$ cat src/rtl/alu_pkg.sv
// Shared opcode, state and latency definitions for the ALU operation sequencer.
package alu_pkg;

  localparam int RESULT_W = 16;
  localparam int LAT_W    = 8;

  typedef enum logic [2:0] {
    OP_ADD = 3'd0,
    OP_SUB = 3'd1,
    OP_MUL = 3'd2,
    OP_DIV = 3'd3,
    OP_MOD = 3'd4,
    OP_EQ  = 3'd5,
    OP_GT  = 3'd6,
    OP_LT  = 3'd7
  } op_t;

  typedef enum logic [1:0] {
    ST_IDLE = 2'd0,
    ST_EXEC = 2'd1,
    ST_DONE = 2'd2
  } state_t;

  // Number of EXEC cycles the combinational cells need for a given opcode.
  function automatic logic [LAT_W-1:0] op_latency(input op_t op,
                                                  input logic [LAT_W-1:0] mul_lat,
                                                  input logic [LAT_W-1:0] div_lat);
    logic [LAT_W-1:0] lat;
    case (op)
      OP_MUL:         lat = mul_lat;
      OP_DIV, OP_MOD: lat = div_lat;
      default:        lat = 8'd1;
    endcase
    return lat;
  endfunction

endpackage

$ cat src/rtl/alu_op_sequencer_if.sv
// Request/response handshake bundle between a client (master) and the sequencer (slave).
// The out_err signal exists only when ALU_ERR_FLAG_EN is defined.
interface alu_op_sequencer_if;
  import alu_pkg::*;

  logic                in_valid;
  logic                in_ready;
  op_t                 in_op;
  logic [7:0]          in_a;
  logic [7:0]          in_b;
  logic                out_valid;
  logic                out_ready;
  logic [RESULT_W-1:0] out_result;
  logic                out_zero;
`ifdef ALU_ERR_FLAG_EN
  logic                out_err;

  modport master (
    output in_valid, in_op, in_a, in_b, out_ready,
    input  in_ready, out_valid, out_result, out_zero, out_err
  );
  modport slave (
    input  in_valid, in_op, in_a, in_b, out_ready,
    output in_ready, out_valid, out_result, out_zero, out_err
  );
`else
  modport master (
    output in_valid, in_op, in_a, in_b, out_ready,
    input  in_ready, out_valid, out_result, out_zero
  );
  modport slave (
    input  in_valid, in_op, in_a, in_b, out_ready,
    output in_ready, out_valid, out_result, out_zero
  );
`endif

endinterface

$ cat src/rtl/alu_datapath.sv
// Combinational 8-bit arithmetic cells muxed to a 16-bit result, plus a divide-by-zero flag.
module alu_datapath
  import alu_pkg::*;
(
  input  op_t                 op,
  input  logic [7:0]          a,
  input  logic [7:0]          b,
  output logic [RESULT_W-1:0] result,
  output logic                div_zero
);

  logic [8:0]  sum_s;
  logic [8:0]  diff_s;
  logic [15:0] prod_s;
  logic [7:0]  quot_s;
  logic [7:0]  rem_s;
  logic        b_zero_s;

  assign b_zero_s = (b == 8'd0);
  assign sum_s    = {1'b0, a} + {1'b0, b};
  // Bit 8 of the 9-bit difference is the borrow out.
  assign diff_s   = {1'b0, a} - {1'b0, b};
  assign prod_s   = {8'h00, a} * {8'h00, b};
  assign quot_s   = b_zero_s ? 8'd0 : (a / b);
  assign rem_s    = b_zero_s ? 8'd0 : (a % b);

  always_comb begin
    result   = 16'h0000;
    div_zero = 1'b0;
    case (op)
      OP_ADD: result = {7'b0, sum_s};
      OP_SUB: result = {7'b0, diff_s};
      OP_MUL: result = prod_s;
      OP_DIV: begin
        result   = {8'h00, quot_s};
        div_zero = b_zero_s;
      end
      OP_MOD: begin
        result   = {8'h00, rem_s};
        div_zero = b_zero_s;
      end
      OP_EQ:  result = (a == b) ? 16'h0001 : 16'h0000;
      OP_GT:  result = (a > b)  ? 16'h0001 : 16'h0000;
      OP_LT:  result = (a < b)  ? 16'h0001 : 16'h0000;
      default: begin
        result   = 16'h0000;
        div_zero = 1'b0;
      end
    endcase
  end

endmodule

$ cat src/rtl/alu_op_sequencer.sv
// Issue/writeback sequencer: latches a request, waits the per-op multicycle budget, then
// holds a registered result until taken. Optional out_err under ALU_ERR_FLAG_EN.
module alu_op_sequencer
  import alu_pkg::*;
#(
  parameter int MUL_LAT = 2,
  parameter int DIV_LAT = 4,
  parameter int COUNT_W = 8
) (
  input  logic               clk,
  input  logic               rst,
  alu_op_sequencer_if.slave  bus,
  output logic               busy,
  output logic [COUNT_W-1:0] op_count
);

  localparam logic [LAT_W-1:0] MUL_LAT_C = MUL_LAT[LAT_W-1:0];
  localparam logic [LAT_W-1:0] DIV_LAT_C = DIV_LAT[LAT_W-1:0];

  state_t              state_r;
  state_t              state_s;
  logic                accept_s;
  logic                capture_s;
  logic                handshake_s;
  op_t                 op_r;
  logic [7:0]          a_r;
  logic [7:0]          b_r;
  logic [LAT_W-1:0]    cnt_r;
  logic                in_ready_r;
  logic                busy_r;
  logic                out_valid_r;
  logic [RESULT_W-1:0] out_result_r;
  logic                out_zero_r;
  logic [COUNT_W-1:0]  op_count_r;
  logic [RESULT_W-1:0] dp_result_s;
  logic                dp_div_zero_s;

  alu_datapath u_datapath (
    .op       (op_r),
    .a        (a_r),
    .b        (b_r),
    .result   (dp_result_s),
    .div_zero (dp_div_zero_s)
  );

  always_comb begin
    state_s     = state_r;
    accept_s    = 1'b0;
    capture_s   = 1'b0;
    handshake_s = 1'b0;
    case (state_r)
      ST_IDLE: begin
        if (bus.in_valid && in_ready_r) begin
          accept_s = 1'b1;
          state_s  = ST_EXEC;
        end else begin
          state_s  = ST_IDLE;
        end
      end
      ST_EXEC: begin
        if (cnt_r == 8'd0) begin
          capture_s = 1'b1;
          state_s   = ST_DONE;
        end else begin
          state_s   = ST_EXEC;
        end
      end
      ST_DONE: begin
        if (bus.out_ready) begin
          handshake_s = 1'b1;
          state_s     = ST_IDLE;
        end else begin
          state_s     = ST_DONE;
        end
      end
      default: state_s = ST_IDLE;
    endcase
  end

  // Status outputs are registered from the next state so they line up with state_r.
  always_ff @(posedge clk or posedge rst) begin
    if (rst) begin
      state_r     <= ST_IDLE;
      in_ready_r  <= 1'b1;
      busy_r      <= 1'b0;
      out_valid_r <= 1'b0;
      op_count_r  <= '0;
    end else begin
      state_r     <= state_s;
      in_ready_r  <= (state_s == ST_IDLE);
      busy_r      <= (state_s != ST_IDLE);
      out_valid_r <= (state_s == ST_DONE);
      if (handshake_s) begin
        op_count_r <= op_count_r + 1'b1;
      end else begin
        op_count_r <= op_count_r;
      end
    end
  end

  always_ff @(posedge clk or posedge rst) begin
    if (rst) begin
      op_r  <= OP_ADD;
      a_r   <= 8'h00;
      b_r   <= 8'h00;
      cnt_r <= 8'd0;
    end else if (accept_s) begin
      op_r  <= bus.in_op;
      a_r   <= bus.in_a;
      b_r   <= bus.in_b;
      cnt_r <= op_latency(bus.in_op, MUL_LAT_C, DIV_LAT_C) - 8'd1;
    end else if ((state_r == ST_EXEC) && (cnt_r != 8'd0)) begin
      cnt_r <= cnt_r - 8'd1;
    end else begin
      cnt_r <= cnt_r;
    end
  end

`ifdef ALU_ERR_FLAG_EN
  logic out_err_r;

  always_ff @(posedge clk or posedge rst) begin
    if (rst) begin
      out_result_r <= 16'h0000;
      out_zero_r   <= 1'b1;
      out_err_r    <= 1'b0;
    end else if (capture_s) begin
      out_result_r <= dp_result_s;
      out_zero_r   <= (dp_result_s == 16'h0000);
      out_err_r    <= dp_div_zero_s;
    end else begin
      out_result_r <= out_result_r;
      out_zero_r   <= out_zero_r;
      out_err_r    <= out_err_r;
    end
  end

  assign bus.out_err = out_err_r;
`else
  // A divide by zero already yields a zero result; the flag only reinforces out_zero.
  always_ff @(posedge clk or posedge rst) begin
    if (rst) begin
      out_result_r <= 16'h0000;
      out_zero_r   <= 1'b1;
    end else if (capture_s) begin
      out_result_r <= dp_result_s;
      out_zero_r   <= (dp_result_s == 16'h0000) | dp_div_zero_s;
    end else begin
      out_result_r <= out_result_r;
      out_zero_r   <= out_zero_r;
    end
  end
`endif

  assign bus.in_ready   = in_ready_r;
  assign bus.out_valid  = out_valid_r;
  assign bus.out_result = out_result_r;
  assign bus.out_zero   = out_zero_r;
  assign busy           = busy_r;
  assign op_count       = op_count_r;

endmodule

$ cat src/flat_wrapper.sv
// flat-port wrapper written by rule: the top's interface ports become plain ports
module alu_op_sequencer_flat import alu_pkg::*;
#(
  parameter int MUL_LAT = 2,
  parameter int DIV_LAT = 4,
  parameter int COUNT_W = 8
)
  (clk, rst, busy, op_count, bus_in_valid, bus_in_op, bus_in_a, bus_in_b, bus_out_ready, bus_in_ready, bus_out_valid, bus_out_result, bus_out_zero);
  alu_op_sequencer_if bus_i ();
  input  logic clk;
  input  logic rst;
  output logic busy;
  output logic [COUNT_W-1:0] op_count;
  input wire logic [$bits(bus_i.in_valid)-1:0] bus_in_valid;
  input wire logic [$bits(bus_i.in_op)-1:0] bus_in_op;
  input wire logic [$bits(bus_i.in_a)-1:0] bus_in_a;
  input wire logic [$bits(bus_i.in_b)-1:0] bus_in_b;
  input wire logic [$bits(bus_i.out_ready)-1:0] bus_out_ready;
  output wire logic [$bits(bus_i.in_ready)-1:0] bus_in_ready;
  output wire logic [$bits(bus_i.out_valid)-1:0] bus_out_valid;
  output wire logic [$bits(bus_i.out_result)-1:0] bus_out_result;
  output wire logic [$bits(bus_i.out_zero)-1:0] bus_out_zero;
  assign bus_i.in_valid = bus_in_valid;
  assign bus_i.in_op = bus_in_op;
  assign bus_i.in_a = bus_in_a;
  assign bus_i.in_b = bus_in_b;
  assign bus_i.out_ready = bus_out_ready;
  assign bus_in_ready = bus_i.in_ready;
  assign bus_out_valid = bus_i.out_valid;
  assign bus_out_result = bus_i.out_result;
  assign bus_out_zero = bus_i.out_zero;
  alu_op_sequencer #(.MUL_LAT(MUL_LAT), .DIV_LAT(DIV_LAT), .COUNT_W(COUNT_W)) u_core (.clk(clk), .rst(rst), .bus(bus_i), .busy(busy), .op_count(op_count));
endmodule
$ cat config.mk
export PLATFORM = asap7
export DESIGN_NAME = alu_op_sequencer_flat
export DESIGN_NICKNAME = d
export VERILOG_FILES = /design/src/rtl/alu_pkg.sv /design/src/rtl/alu_op_sequencer_if.sv /design/src/rtl/alu_datapath.sv /design/src/rtl/alu_op_sequencer.sv /design/src/flat_wrapper.sv
export SDC_FILE = /design/constraint.sdc
export NUM_CORES = 1
export LEC_CHECK = 0
export ABC_AREA = 1
export ABC_CLOCK_PERIOD_IN_PS = 1190
export BUFFER_PORTS_ARGS = -buffer_cell BUFx2_ASAP7_75t_R
export CAP_MARGIN = 10
export CORE_MARGIN = 1
export CORE_UTILIZATION = 63
export CORNER = BC
export DETAILED_ROUTE_END_ITERATION = 10
export GPL_ROUTABILITY_DRIVEN = 0
export PLACE_DENSITY = 0.92
export SYNTH_ARGS = -nofsm -noshare
export SYNTH_HDL_FRONTEND = slang
export SYNTH_SLANG_ARGS = --single-unit
$ cat constraint.sdc
# times in ps, capacitances in fF
create_clock -name clk -period 1190 [get_ports clk]
set_input_delay 297.5 -clock clk [delete_from_list [all_inputs] [get_ports clk]]
set_output_delay 297.5 -clock clk [all_outputs]
set_load 2 [all_outputs]
Word level (Yosys, flattened, before mapping)
Cells that the tools add are included.
W data, S select, Z words.
Word-level totals
  bits in registers: 57
  bits in latches: 0
  RAM bits: 0
  ROM bits: 0
  input port bits: 23
  logic and storage cells: 70
  memories: 0
Cells by class
  $add $sub $neg: 5
  $mul: 1
  divide/modulo/power cells: 2
  magnitude comparators: 2
  eq/ne operators: 14
  shift-type cells: 0
  mux-type cells: 21
  bitwise logic cells: 1
  reductions and logical operators: 13
Operators by type and width (count)
  $pmux W16 S8: 1
  $mux W8: 5
  $logic_not A16 Y1: 1
  $logic_not A8 Y1: 2
  $mul A8 B8 Y16: 1
  $sub A8 B1 Y8 const B: 2
  $eq A3 B3 Y1 const B: 5
  $eq A3 B2 Y1 const B: 4
  $mux W1: 11
  $add A8 B8 Y9: 1
  $sub A8 B8 Y9: 1
  $add A8 B1 Y8 const B: 1
  $div A8 B8 Y8: 1
  $eq A8 B8 Y1: 1
  $gt A8 B8 Y1: 1
  $lt A8 B8 Y1: 1
  $mod A8 B8 Y8: 1
  $reduce_bool A8 Y1: 1
  $pmux W2 S3: 1
  $pmux W3 S2: 1
  $eq A2 B2 Y1 const B: 2
  $logic_not A2 Y1: 2
  $mux W2: 2
  $reduce_bool A2 Y1: 2
  other kinds (6): 8

Depth between registers and ports, before layout
Gate-level depths: netlist (run 1).
  word-level depth: 6
  mapped depth: 59

Cells and area by module
From an unflattened synthesis (run 1), not the netlist that was laid out.
Second synthesis, totals
  cell total of the unflattened synthesis: 1139
  area, all modules: 130.287 um2
By module, submodules not included
  alu_datapath: instances 1, cells an instance 844, area an instance 88.530 um2, sequential area each 0.000 um2
  alu_op_sequencer: instances 1, cells an instance 295, area an instance 41.757 um2, sequential area each 21.228 um2

Worst setup path before layout (run 1)
OpenSTA, ideal clock, no wires.
  path kind: reg2reg
  from: register u_core.b_r[7]
  to: register u_core.out_result_r[5] (netlist: u_core.bus.out_result[5])
  setup time: 14.7 ps
  data arrival time: 989.5 ps
  data required time: 1175.3 ps
  slack: 185.8 ps
  stages on the path, launching flop included: 56
  buffers on the path: 2
  clock period less this slack: 1004.2 ps
  cells stage by stage: DFFASRHQNx1 > NAND2x2 > NOR2x2 > NAND2x2 > INVx2 > OA21x2 > AO21x1 > FAx1 > AND2x2 > NOR2x1 > OAI21x1 > NAND2x2 > NOR2x1 > NOR2x1 > FAx1 > INVx1 > FAx1 > OA21x2 > [... 20 more ...] > NAND2x2 > XOR2x2 > NOR2x1 > NAND2x1 > OAI21x1 > BUFx6f > NAND2x1 > XOR2x2 > INVx1 > FAx1 > OAI21x1 > AOI21x1 > NAND2x2 > AOI21x1 > OA21x2 > AOI21x1 > NOR2x1 > AO21x2
Between the ends
  cells in the longest elaborated chain, start to end: 3
RTL lines
  from (decl): line alu_op_sequencer.sv:27  | logic [7:0] b_r;
  from (signal assigned): line alu_op_sequencer.sv:110  | b_r <= bus.in_b;
  $mod A8 B8 Y8 (tied with other cells): line alu_datapath.sv:25  | assign rem_s = b_zero_s ? 8'd0 : (a % b);
  $mux W8, on equally long branches: line alu_datapath.sv:25, alu_datapath.sv:24
  $pmux W16 S8 (*): line alu_datapath.sv:30  | case (op)
  to (signal assigned): line alu_op_sequencer.sv:146  | out_result_r <= dp_result_s;
  to (signal assigned): line alu_op_sequencer.sv:149  | out_result_r <= out_result_r;
  to (decl): line alu_op_sequencer.sv:32  | logic [RESULT_W-1:0] out_result_r;
Mark *: on every way between the ends. The rest lies on a longest branch, timed or not.
A chain may end at the register's enable or synchronous reset.

Worst setup path after layout (run 1)
  from: register u_core.b_r[5]
  to: register u_core.out_result_r[5] (netlist: u_core.bus.out_result[5])
Same word-level chain as after synthesis.

==> results of run 1 <==
==> layout make-up <==
class,instances,share of cell area
Clock inverter,3,0.002282
Timing Repair Buffer,62,0.03868
Sequential cell,56,0.1749
Tie cell,56,0.02018
Clock buffer,5,0.004204
Multi-Input combinational cell,703,0.6609
Inverter,205,0.07532
Tap cell,98,0.02354
==> placed cells by master, fill, tap and decap left out, types with 7 or more instances in the layout <==
| cell type | netlist | routed |
|---|---|---|
| TIEHIx1 | 1 | 56 |
| XNOR2x2 | 7 | 7 |
| NAND2x1 | 93 | 93 |
| NAND3x1 | 10 | 10 |
| BUFx3 | 1 | 12 |
| XOR2x2 | 63 | 63 |
| AND2x2 | 36 | 36 |
| DFFASRHQNx1 | 56 | 56 |
| AO32x1 | 12 | 12 |
| BUFx2 | 24 | 50 |
| NOR2x1 | 160 | 160 |
| AOI21x1 | 61 | 61 |
| AO21x1 | 56 | 56 |
| INVx1 | 197 | 197 |
| AND3x1 | 19 | 19 |
| OAI21x1 | 51 | 51 |
| FAx1 | 51 | 51 |
| NAND2x2 | 10 | 10 |
| OA21x2 | 20 | 20 |
==> routing by layer <==
metal / track usage / up-vias
M3: 0.2582 / 589
M1: - / 3124
M5: 0.02152 / 0
M2: 0.2415 / 4432
M6: 0 / 0
M4: 0.01598 / 69
M7: 0 / -
==> critical path: cells and delay by family, from the launching register on <==
family                   cells  cell delay, ps
adder cells (fa/ha/maj)      6             150
AO/OA/AOI/OAI               20             403
AND/OR/NAND/NOR             18             286
buffers and inverters        9             127
XOR/XNOR                     2              59
flip-flops                   1              42
==> sequential cells by signal, indices dropped and copies added (netlist names) <==
| register | count |
|---|---|
| u_core.a_r | 8 |
| u_core.b_r | 8 |
| u_core.bus.in_ready | 1 |
| u_core.bus.out_result | 16 |
| u_core.bus.out_valid | 1 |
| u_core.bus.out_zero | 1 |
| u_core.busy | 1 |
| u_core.cnt_r | 8 |
| u_core.op_count | 8 |
| u_core.op_r | 3 |
| u_core.state_r | 1 |
==> cell families (layout without fill, tap and decap cells) <==
logic type,Yosys count,count (layout),synth area share
xor+xnor,70,70,0.09824
compound gates,226,226,0.2203
fa+ha+maj,56,56,0.09684
simple gates,351,351,0.2866
buf+inv,243,275,0.1119
flops,56,56,0.1858
other cells,1,56,0.0003828
==> worst paths after layout <==
kind,start,endpoint,slack (ps),cells past startpoint
worst min register to register,u_core.bus.out_result[11]$_DFFE_PP0P_,u_core.bus.out_result[11]$_DFFE_PP0P_,40,1
worst max register to register,u_core.b_r[5]$_DFFE_PP0P_,u_core.bus.out_result[5]$_DFFE_PP0P_,95,55
min in group asynchronous,rst,u_core.bus.out_result[9]$_DFFE_PP0P_,284,2
max in group asynchronous,rst,u_core.bus.in_ready$_DFF_PP1_,805,3
worst min-delay path,u_core.bus.out_result[11]$_DFFE_PP0P_,u_core.bus.out_result[11]$_DFFE_PP0P_,40,1
worst max-delay path,u_core.b_r[5]$_DFFE_PP0P_,u_core.bus.out_result[5]$_DFFE_PP0P_,95,55
==> stage by stage <==
stage,cell area [um^2],setup slack (ps),util,hold slack (ps)
finish,121.4,95.12,0.6851,40.21
global route,121.4,54.00,0.6851,42.32
CTS,121.4,101.3,0.6851,39.91
detailed placement,120.6,104.4,0.6806,39.51
global placement,120.6,133.3,0.6806,39.10
floorplan,116.7,185.8,-,38.03
==> impl_results.md, run 1 <==
* Status: finished clean
* GR Overflow Total at 0
* Buffers on Ports at 50
* Sequential fraction of the synthesis area at 0.1858
* M2 Wirelength at 659 um
* Die Area at 239.3 um^2
* Worst stage delay on the critical path at 42 ps
* FFs w/ async S/R, synth at 1.000
* CTS buffer count at 5
* Rel. slew slack at 0.5336
* Iter 0 DRT Violations at 161
* Multi-input logic area at 80.22 um^2
* Hold Path Class: reg2reg
* Final hold vios at 0
* Largest cells by area after synthesis: DFFASRHQNx1 (19%), NOR2x1 (12%), FAx1 (9.1%), XOR2x2 (8.8%), INVx1 (7.5%)
* First-pass GRT wire length at 3.588 mm
* Skew final at 4.394 ps
* Crit-path most repeated cell: OAI21x1
* Largest net degree at the start of global routing at 43
* CTS tree: built
* Tmin final at 1095 ps
* Core box area at 177.2 um^2
* Overall Global Routing Usage at 0.1120
* Share of cells above drive strength 1 at 0.2229
* Post-route ant nets at 0
* Via count of the first global-routing pass at 7897
* Hold-fix buffers, CTS at 0
* First-pass DRT Iterations at 4
* Count leader, synth: INVx1
* Setup CP Type: reg2reg
* Clock root buffer: BUFx4
* Worst Path Max Fanout at 13
* Area growth from synthesis to final layout at 6.214%
* Total wire length at 2.155 mm
* Nets at 1163
* Drt drc at 0
* CTS H-tree lvls at 2
* Total number of vias at 8214
* Worst Tran Pin Value at 149.3 ps
* Fmax at 0.9133 GHz
* Slowest CP cell: DFFASRHQNx1
* Synth cell count leaders: INVx1 (197), NOR2x1 (160), NAND2x1 (93)
* Top routing layer used: M5
* Final setup fails at 0
* Netlist cell types at 47
* CP required at 1224 ps
* Die height at 15.47 um
* Worst-Skew Late Latency at 47 ps
* Critical Path AT at 1129 ps
* Max Slew Vio Count at 0
* Starting Density at 0.6450
* Crit start category: flip-flop
* Clock transition at the registers of the reported paths at 24 ps
* Crit. End Element: flip-flop
* Cell Count, Final, Fillers Out at 1188
* MaxCap Viol Count at 0
* DP Cell Count at 1180
* Mean Syn Cell Area at 0.1139 um^2
* Mapped Area at 114.3 um^2
* DP Wirelength at 1.792 mm
* Sequential cell area at 21.23 um^2
* Top Ports at 51
* Num rows at 49
* Cell count after synthesis at 1003
* Post-CTS Resized at 0
* FILL cells at 900
* Clock sinks at 56
* Clock Tree Buf Depth at 2
* Most used flip-flop cell after synthesis: DFFASRHQNx1
* DR WL M3 at 1.180 mm
* Via density at 6.914
* Area leader, netlist: DFFASRHQNx1
* Die Wd at 15.47 um
* Wire per inst at 1.814 um
* Syn. warnings at 1
* M4 wire length at 261 um
* Post-CTS Setup Bufs at 0
* RSZ-0062 raised after global routing: no
* Setup TNS at 0 ps
* Post-synthesis register bit count at 56
* Synth top area share at 0.1858
* Number of diodes at 0
* Final worst path period share at 0.9201
Power of run 1 is not shown: default switching activity piles up to over one toggle a cycle in this logic, so the estimate is an artifact.
==> run 2: changes to the inputs <==
ABC_AREA = unset   (was 1)
SLEW_MARGIN = 10   (was unset)
==> impl_results.md, run 2 <==
* Buffers on Ports at 50 (unchanged)
* Post-route ant nets at 0 (unchanged)
* RR Startpoint: u_core.b_r[7]$_DFFE_PP0P_ (was u_core.b_r[5]$_DFFE_PP0P_)
* Syn. warnings at 1 (unchanged)
* Worst stage delay on the critical path at 46 ps (was 42 ps)
* Cell count after synthesis at 980 (was 1003)
* Max reg flops at 16 (unchanged)
* Critical Path AT at 1189 ps (was 1129 ps)
* Crit start category: flip-flop (unchanged)
* Final worst path period share at 0.9709 (was 0.9201)
* Total number of vias at 9408 (was 8214)
* Commonest non-fill, non-tap cell in the layout: INVx1 (unchanged)
* Post-synthesis register bit count at 56 (unchanged)
* Count leader, synth: INVx1 (unchanged)
* Synth cell count leaders: INVx1 (126), NOR2x1 (72), XNOR2x2 (61) (was INVx1 (197), NOR2x1 (160), NAND2x1 (93))
* First-pass DRT Iterations at 6 (was 4)
* Reg2Reg Capture Point: u_core.bus.out_zero$_DFFE_PP1P_ (was u_core.bus.out_result[5]$_DFFE_PP0P_)
* GR Overflow Total at 0 (unchanged)
* Rel. slew slack at 0.5215 (was 0.5336)
* Final hold vios at 0 (unchanged)
* First-pass GRT wire length at 4.191 mm (was 3.588 mm)
* Worst-Skew Late Latency at 46 ps (was 47 ps)
* Mean Syn Cell Area at 0.1219 um^2 (was 0.1139 um^2)
* Clock sinks at 56 (unchanged)
* Clock root buffer: BUFx4 (unchanged)
* Via count of the first global-routing pass at 8608 (was 7897)
* FFs w/ async S/R, synth at 1.000 (unchanged)
* HP Start: u_core.bus.out_result[15]$_DFFE_PP0P_ (was u_core.bus.out_result[11]$_DFFE_PP0P_)
* Most used flip-flop cell after synthesis: DFFASRHQNx1 (unchanged)
* Top Ports at 51 (unchanged)
* Status: finished clean (unchanged)
* Mapped Area at 119.5 um^2 (was 114.3 um^2)
* Netlist cell types at 53 (was 47)
* Num rows at 50 (was 49)
* Cell family with most CP delay: compound AO/OA/AOI/OAI gates (unchanged)
* MaxCap Viol Count at 0 (unchanged)
* Max Slew Vio Count at 0 (unchanged)
* WP buf/inv at 3 (was 9)
* Wire per inst at 2.285 um (was 1.814 um)
* Worst Tran Pin Value at 153.1 ps (was 149.3 ps)
* Final setup fails at 0 (unchanged)
* Drt drc at 0 (unchanged)
* Total wire length at 2.639 mm (was 2.155 mm)
* Largest net degree at the start of global routing at 57 (was 43)
* Clock transition at the registers of the reported paths at 25 ps (was 24 ps)
* Number of diodes at 0 (unchanged)
* Tmin final at 1155 ps (was 1095 ps)
* CTS tree: built (unchanged)
* Starting Density at 0.6452 (was 0.6450)
* Crit-path most repeated cell: FAx1 (was OAI21x1)
* Iter 0 DRT Violations at 309 (was 161)
* R2r setup slk at 35 ps (was 95 ps)
* Hold-fix buffers, CTS at 0 (unchanged)
* Setup CP Type: reg2reg (unchanged)
* Core box area at 185.2 um^2 (was 177.2 um^2)
* Most used cells in the layout excluding fill and tap cells: INVx1 (126), NOR2x1 (72), XNOR2x2 (61) (was INVx1 (197), NOR2x1 (160), NAND2x1 (93))
* Fmax at 0.8655 GHz (was 0.9133 GHz)
* Share of cells above drive strength 1 at 0.3848 (was 0.2229)
* Sequential fraction of the synthesis area at 0.1777 (was 0.1858)
* Crit. End Element: flip-flop (unchanged)
* Nets at 1128 (was 1163)
* CTS buffer count at 5 (unchanged)
* RSZ-0062 raised after global routing: no (unchanged)
* Largest cells by area after synthesis: DFFASRHQNx1 (18%), FAx1 (8.7%), XNOR2x2 (8.2%), NOR2x1 (5.3%), INVx1 (4.6%) (was DFFASRHQNx1 (19%), NOR2x1 (12%), FAx1 (9.1%), XOR2x2 (8.8%), INVx1 (7.5%))
* Overall Global Routing Usage at 0.1283 (was 0.1120)
* Via density at 8.145 (was 6.914)
* Hold endpoint: u_core.bus.out_result[15]$_DFFE_PP0P_ (was u_core.bus.out_result[11]$_DFFE_PP0P_)
* Area growth from synthesis to final layout at 5.992% (was 6.214%)
* CTS H-tree lvls at 2 (unchanged)
* Area leader, netlist: DFFASRHQNx1 (unchanged)
* Die Area at 248.7 um^2 (was 239.3 um^2)
* Hold depth at 1 (unchanged)
* Worst R2R Path Depth at 45 (was 55)
* CP required at 1224 ps (about the same)
* Worst Path Max Fanout at 9 (was 13)
* Skew final at 3.732 ps (was 4.394 ps)
* Die Wd at 15.77 um (was 15.47 um)
* Synth top area share at 0.1777 (was 0.1858)
* Hold Path Class: reg2reg (unchanged)
* DP Wirelength at 2.062 mm (was 1.792 mm)
* Slowest CP cell: DFFASRHQNx1 (unchanged)
* Setup TNS at 0 ps (unchanged)
* Clock Tree Buf Depth at 2 (unchanged)
* Die height at 15.77 um (was 15.47 um)
run 2: final cells by class:
cell class | count | area, um^2
timing repair buffer | 65 | 4.957
sequential | 56 | 21.23
clock buffer | 6 | 0.5832
inverter | 127 | 5.570
tap | 100 | 2.916
fill | 859 | 58.54
clock inverter | 2 | 0.4228
tie | 56 | 2.449
multi-input combinational | 743 | 88.50
run 2: worst max-delay path by stage:
stage	start	to	slack [ps]	depth (start not counted)
after floorplan	u_core.b_r[7]$_DFFE_PP0P_	u_core.bus.out_zero$_DFFE_PP1P_	58	49
after global placement	u_core.b_r[7]$_DFFE_PP0P_	u_core.bus.out_zero$_DFFE_PP1P_	49	45
after detailed placement	u_core.b_r[4]$_DFFE_PP0P_	u_core.bus.out_zero$_DFFE_PP1P_	21	45
after CTS	u_core.b_r[7]$_DFFE_PP0P_	u_core.bus.out_zero$_DFFE_PP1P_	16	45
after global routing	u_core.b_r[6]$_DFFE_PP0P_	u_core.bus.out_zero$_DFFE_PP1P_	3	45
final	u_core.b_r[7]$_DFFE_PP0P_	u_core.bus.out_zero$_DFFE_PP1P_	35	45
run 2: timing repair:
action                                  in CTS  in global routing
endpoints found under the setup margin       0                  2
setup buffers                                0                  1
gates resized for setup                      0                  1
run 2: cell families (layout without fill, tap and decap cells):
kind of cell / Yosys count / count (layout) / share of synthesized area
and+or+nand+nor: 357 / 357 / 0.2776
buffers and inverters: 180 / 200 / 0.08128
other: 1 / 56 / 0.0003661
xor gates and xnor gates: 82 / 82 / 0.1102
DFF: 56 / 56 / 0.1777
AOI/OAI and AO/OA: 223 / 223 / 0.2327
adders and majority gates: 81 / 81 / 0.1201
run 2: per-stage QoR:
stage,std cells,hold slack (ps),area (um^2),setup slack [ps],utilization
after floorplan,1035,36.88,121.9,57.75,-
after global placement,1146,37.96,125.5,49.27,0.6779
after detailed placement,1146,38.21,125.5,21.10,0.6779
after CTS,1154,38.70,126.5,16.31,0.6833
after global routing,1155,39.11,126.6,3.194,0.6839
final,1155,38.39,126.6,34.65,0.6839
run 2: worst register-to-register path, delay by kind of cell, from the launching register on:
kind | cells | stage delay, ps
compound gates | 20 | 468
xor+xnor | 3 | 81
fa+ha+maj | 7 | 162
buf+inv | 3 | 47
flops | 1 | 46
simple gates | 12 | 338
run 2: metal layers:
metal  GRT usage  routed length (um)  share of wire
M7             0                   0              0
M5       0.01537                  48          0.018
M3        0.2952                1418           0.54
M4       0.02051                 395           0.15
M2        0.2841                 777           0.29
M6             0                   0              0
Power of run 2 is left out for the same reason.
==> run 3: changes to the inputs <==
CORE_UTILIZATION = 45   (was 63)
HOLD_SLACK_MARGIN = 12.0   (was unset)
PLACE_DENSITY = 0.72   (was 0.92)
==> impl_results.md, run 3 (synthesis gave the netlist of run 2 again) <==
* Status: finished clean (unchanged)
* Area growth from synthesis to final layout at 6.444% (was 5.992%)
* MaxCap Viol Count at 0 (unchanged)
* RR Startpoint: u_core.b_r[6]$_DFFE_PP0P_ (was u_core.b_r[7]$_DFFE_PP0P_)
* Die Wd at 18.29 um (was 15.77 um)
* Die height at 18.29 um (was 15.77 um)
* Clock transition at the registers of the reported paths at 24 ps (was 25 ps)
* DP Wirelength at 2.061 mm (was 2.062 mm)
* Final hold vios at 0 (unchanged)
* Largest net degree at the start of global routing at 57 (unchanged)
* Nets at 1129 (was 1128)
* Fmax at 0.8621 GHz (was 0.8655 GHz)
* Hold depth at 1 (unchanged)
* Clock root buffer: BUFx4 (unchanged)
* Via density at 7.804 (was 8.145)
* Rel. slew slack at 0.5290 (was 0.5215)
* Num rows at 60 (was 50)
* Clock sinks at 56 (unchanged)
* CTS buffer count at 5 (unchanged)
* First-pass DRT Iterations at 4 (was 6)
* Starting Density at 0.4537 (was 0.6452)
* Commonest non-fill, non-tap cell in the layout: INVx1 (unchanged)
* Most used cells in the layout excluding fill and tap cells: INVx1 (126), NOR2x1 (72), XNOR2x2 (61) (unchanged)
* Slowest CP cell: DFFASRHQNx1 (unchanged)
* HP Start: u_core.bus.out_result[11]$_DFFE_PP0P_ (was u_core.bus.out_result[15]$_DFFE_PP0P_)
* Top Ports at 51 (unchanged)
* Worst Tran Pin Value at 150.7 ps (was 153.1 ps)
* CP required at 1223 ps (was 1224 ps)
* Hold endpoint: u_core.bus.out_result[11]$_DFFE_PP0P_ (was u_core.bus.out_result[15]$_DFFE_PP0P_)
* Post-route ant nets at 0 (unchanged)
* Post-CTS Resized at 0 (unchanged)
* Worst Setup SP: u_core.b_r[6]$_DFFE_PP0P_ (was u_core.b_r[7]$_DFFE_PP0P_)
* Core box area at 263.3 um^2 (was 185.2 um^2)
* Iter 0 DRT Violations at 261 (was 309)
* FILL cells at 1342 (was 859)
* First-pass GRT wire length at 4.187 mm (was 4.191 mm)
* Crit start category: flip-flop (unchanged)
* Worst-Skew Late Latency at 47 ps (was 46 ps)
* Max Slew Vio Count at 0 (unchanged)
* Clock Tree Buf Depth at 2 (unchanged)
* Number of diodes at 0 (unchanged)
* CTS H-tree lvls at 2 (unchanged)
* Worst stage delay on the critical path at 46 ps (about the same)
* Total number of vias at 9177 (was 9408)
* RSZ-0062 raised after global routing: no (unchanged)
* R2r setup slk at 30 ps (was 35 ps)
* Setup TNS at 0 ps (unchanged)
* Wire per inst at 2.289 um (was 2.285 um)
* Overall Global Routing Usage at 0.09440 (was 0.1283)
* Die Area at 334.6 um^2 (was 248.7 um^2)
* Max reg flops at 16 (unchanged)
* Final setup fails at 0 (unchanged)
* Worst Path Max Fanout at 9 (unchanged)
* Hold Path Class: reg2reg (unchanged)
* Tmin final at 1160 ps (was 1155 ps)
* Reg2Reg Capture Point: u_core.bus.out_zero$_DFFE_PP1P_ (unchanged)
* Drt drc at 0 (unchanged)
* Setup CP Type: reg2reg (unchanged)
* Buffers on Ports at 50 (unchanged)
* Crit. End Element: flip-flop (unchanged)
* Final worst path period share at 0.9747 (was 0.9709)
* GR Overflow Total at 0 (unchanged)
* Critical Path AT at 1193 ps (was 1189 ps)
* Crit-path most repeated cell: FAx1 (unchanged)
* Via count of the first global-routing pass at 8243 (was 8608)
* Total wire length at 2.692 mm (was 2.639 mm)
* Worst R2R Path Depth at 45 (unchanged)
* Share of cells above drive strength 1 at 0.3845 (was 0.3848)
* CTS tree: built (unchanged)
* Skew final at 4.527 ps (was 3.732 ps)
## run 3: worst max-delay path by stage
stage | endpoint | slack, ps
5_1_grt | u_core.bus.out_zero$_DFFE_PP1P_ | 0.4
6_report | u_core.bus.out_zero$_DFFE_PP1P_ | 30
3_5_place_dp | u_core.bus.out_zero$_DFFE_PP1P_ | 30
2_1_floorplan | u_core.bus.out_zero$_DFFE_PP1P_ | 58
3_3_place_gp | u_core.bus.out_zero$_DFFE_PP1P_ | 48
4_1_cts | u_core.bus.out_zero$_DFFE_PP1P_ | 27
## run 3: what timing repair did
item / in CTS / in global routing
setup buffers: 0 / 2
endpoints found under the setup margin: 0 / 1
hold buffers: 0 / 0
## run 3: metal layers
layer | vias up | GRT usage | wire (um)
M1 | 3312 | - | -
M2 | 5198 | 0.2247 | 967
M3 | 606 | 0.2016 | 1390
M4 | 61 | 0.01660 | 284
M5 | 0 | 0.01370 | 49
M6 | 0 | 0 | 0
M7 | - | 0 | 0
## run 3: cell type report
type                    instances  area, um^2  area share
multi-input cells             743       88.49      0.6958
flip-flops and latches         56       21.23      0.1669
inverters                     127       5.570     0.04380
well taps                     120       3.499     0.02752
clock buffers                   7      0.8165    0.006421
repair buffers                 66       5.045     0.03967
clock inverters                 1     0.07290   0.0005733
tie cells                      56       2.449     0.01926
## run 3: stage by stage
step,hold slack [ps],util,instance area (um^2),worst slack (ps),std cells
floorplan,36.88,-,121.9,57.75,1035
global placement,38.21,0.4789,126.1,47.74,1166
detailed placement,38.41,0.4789,126.1,30.19,1166
CTS,38.77,0.4823,127.0,26.58,1174
global route,40.17,0.4829,127.2,0.4476,1176
finish,38.34,0.4829,127.2,30.06,1176
## run 3: critical path: cells and delay by family (launching register included)
kind                     cells  cell delay, ps
AO/OA/AOI/OAI               20             466
XOR/XNOR                     3              80
adder cells (fa/ha/maj)      7             163
buffers and inverters        3              46
flip-flops                   1              46
AND/OR/NAND/NOR             12             335
Power of run 3 is left out for the same reason.
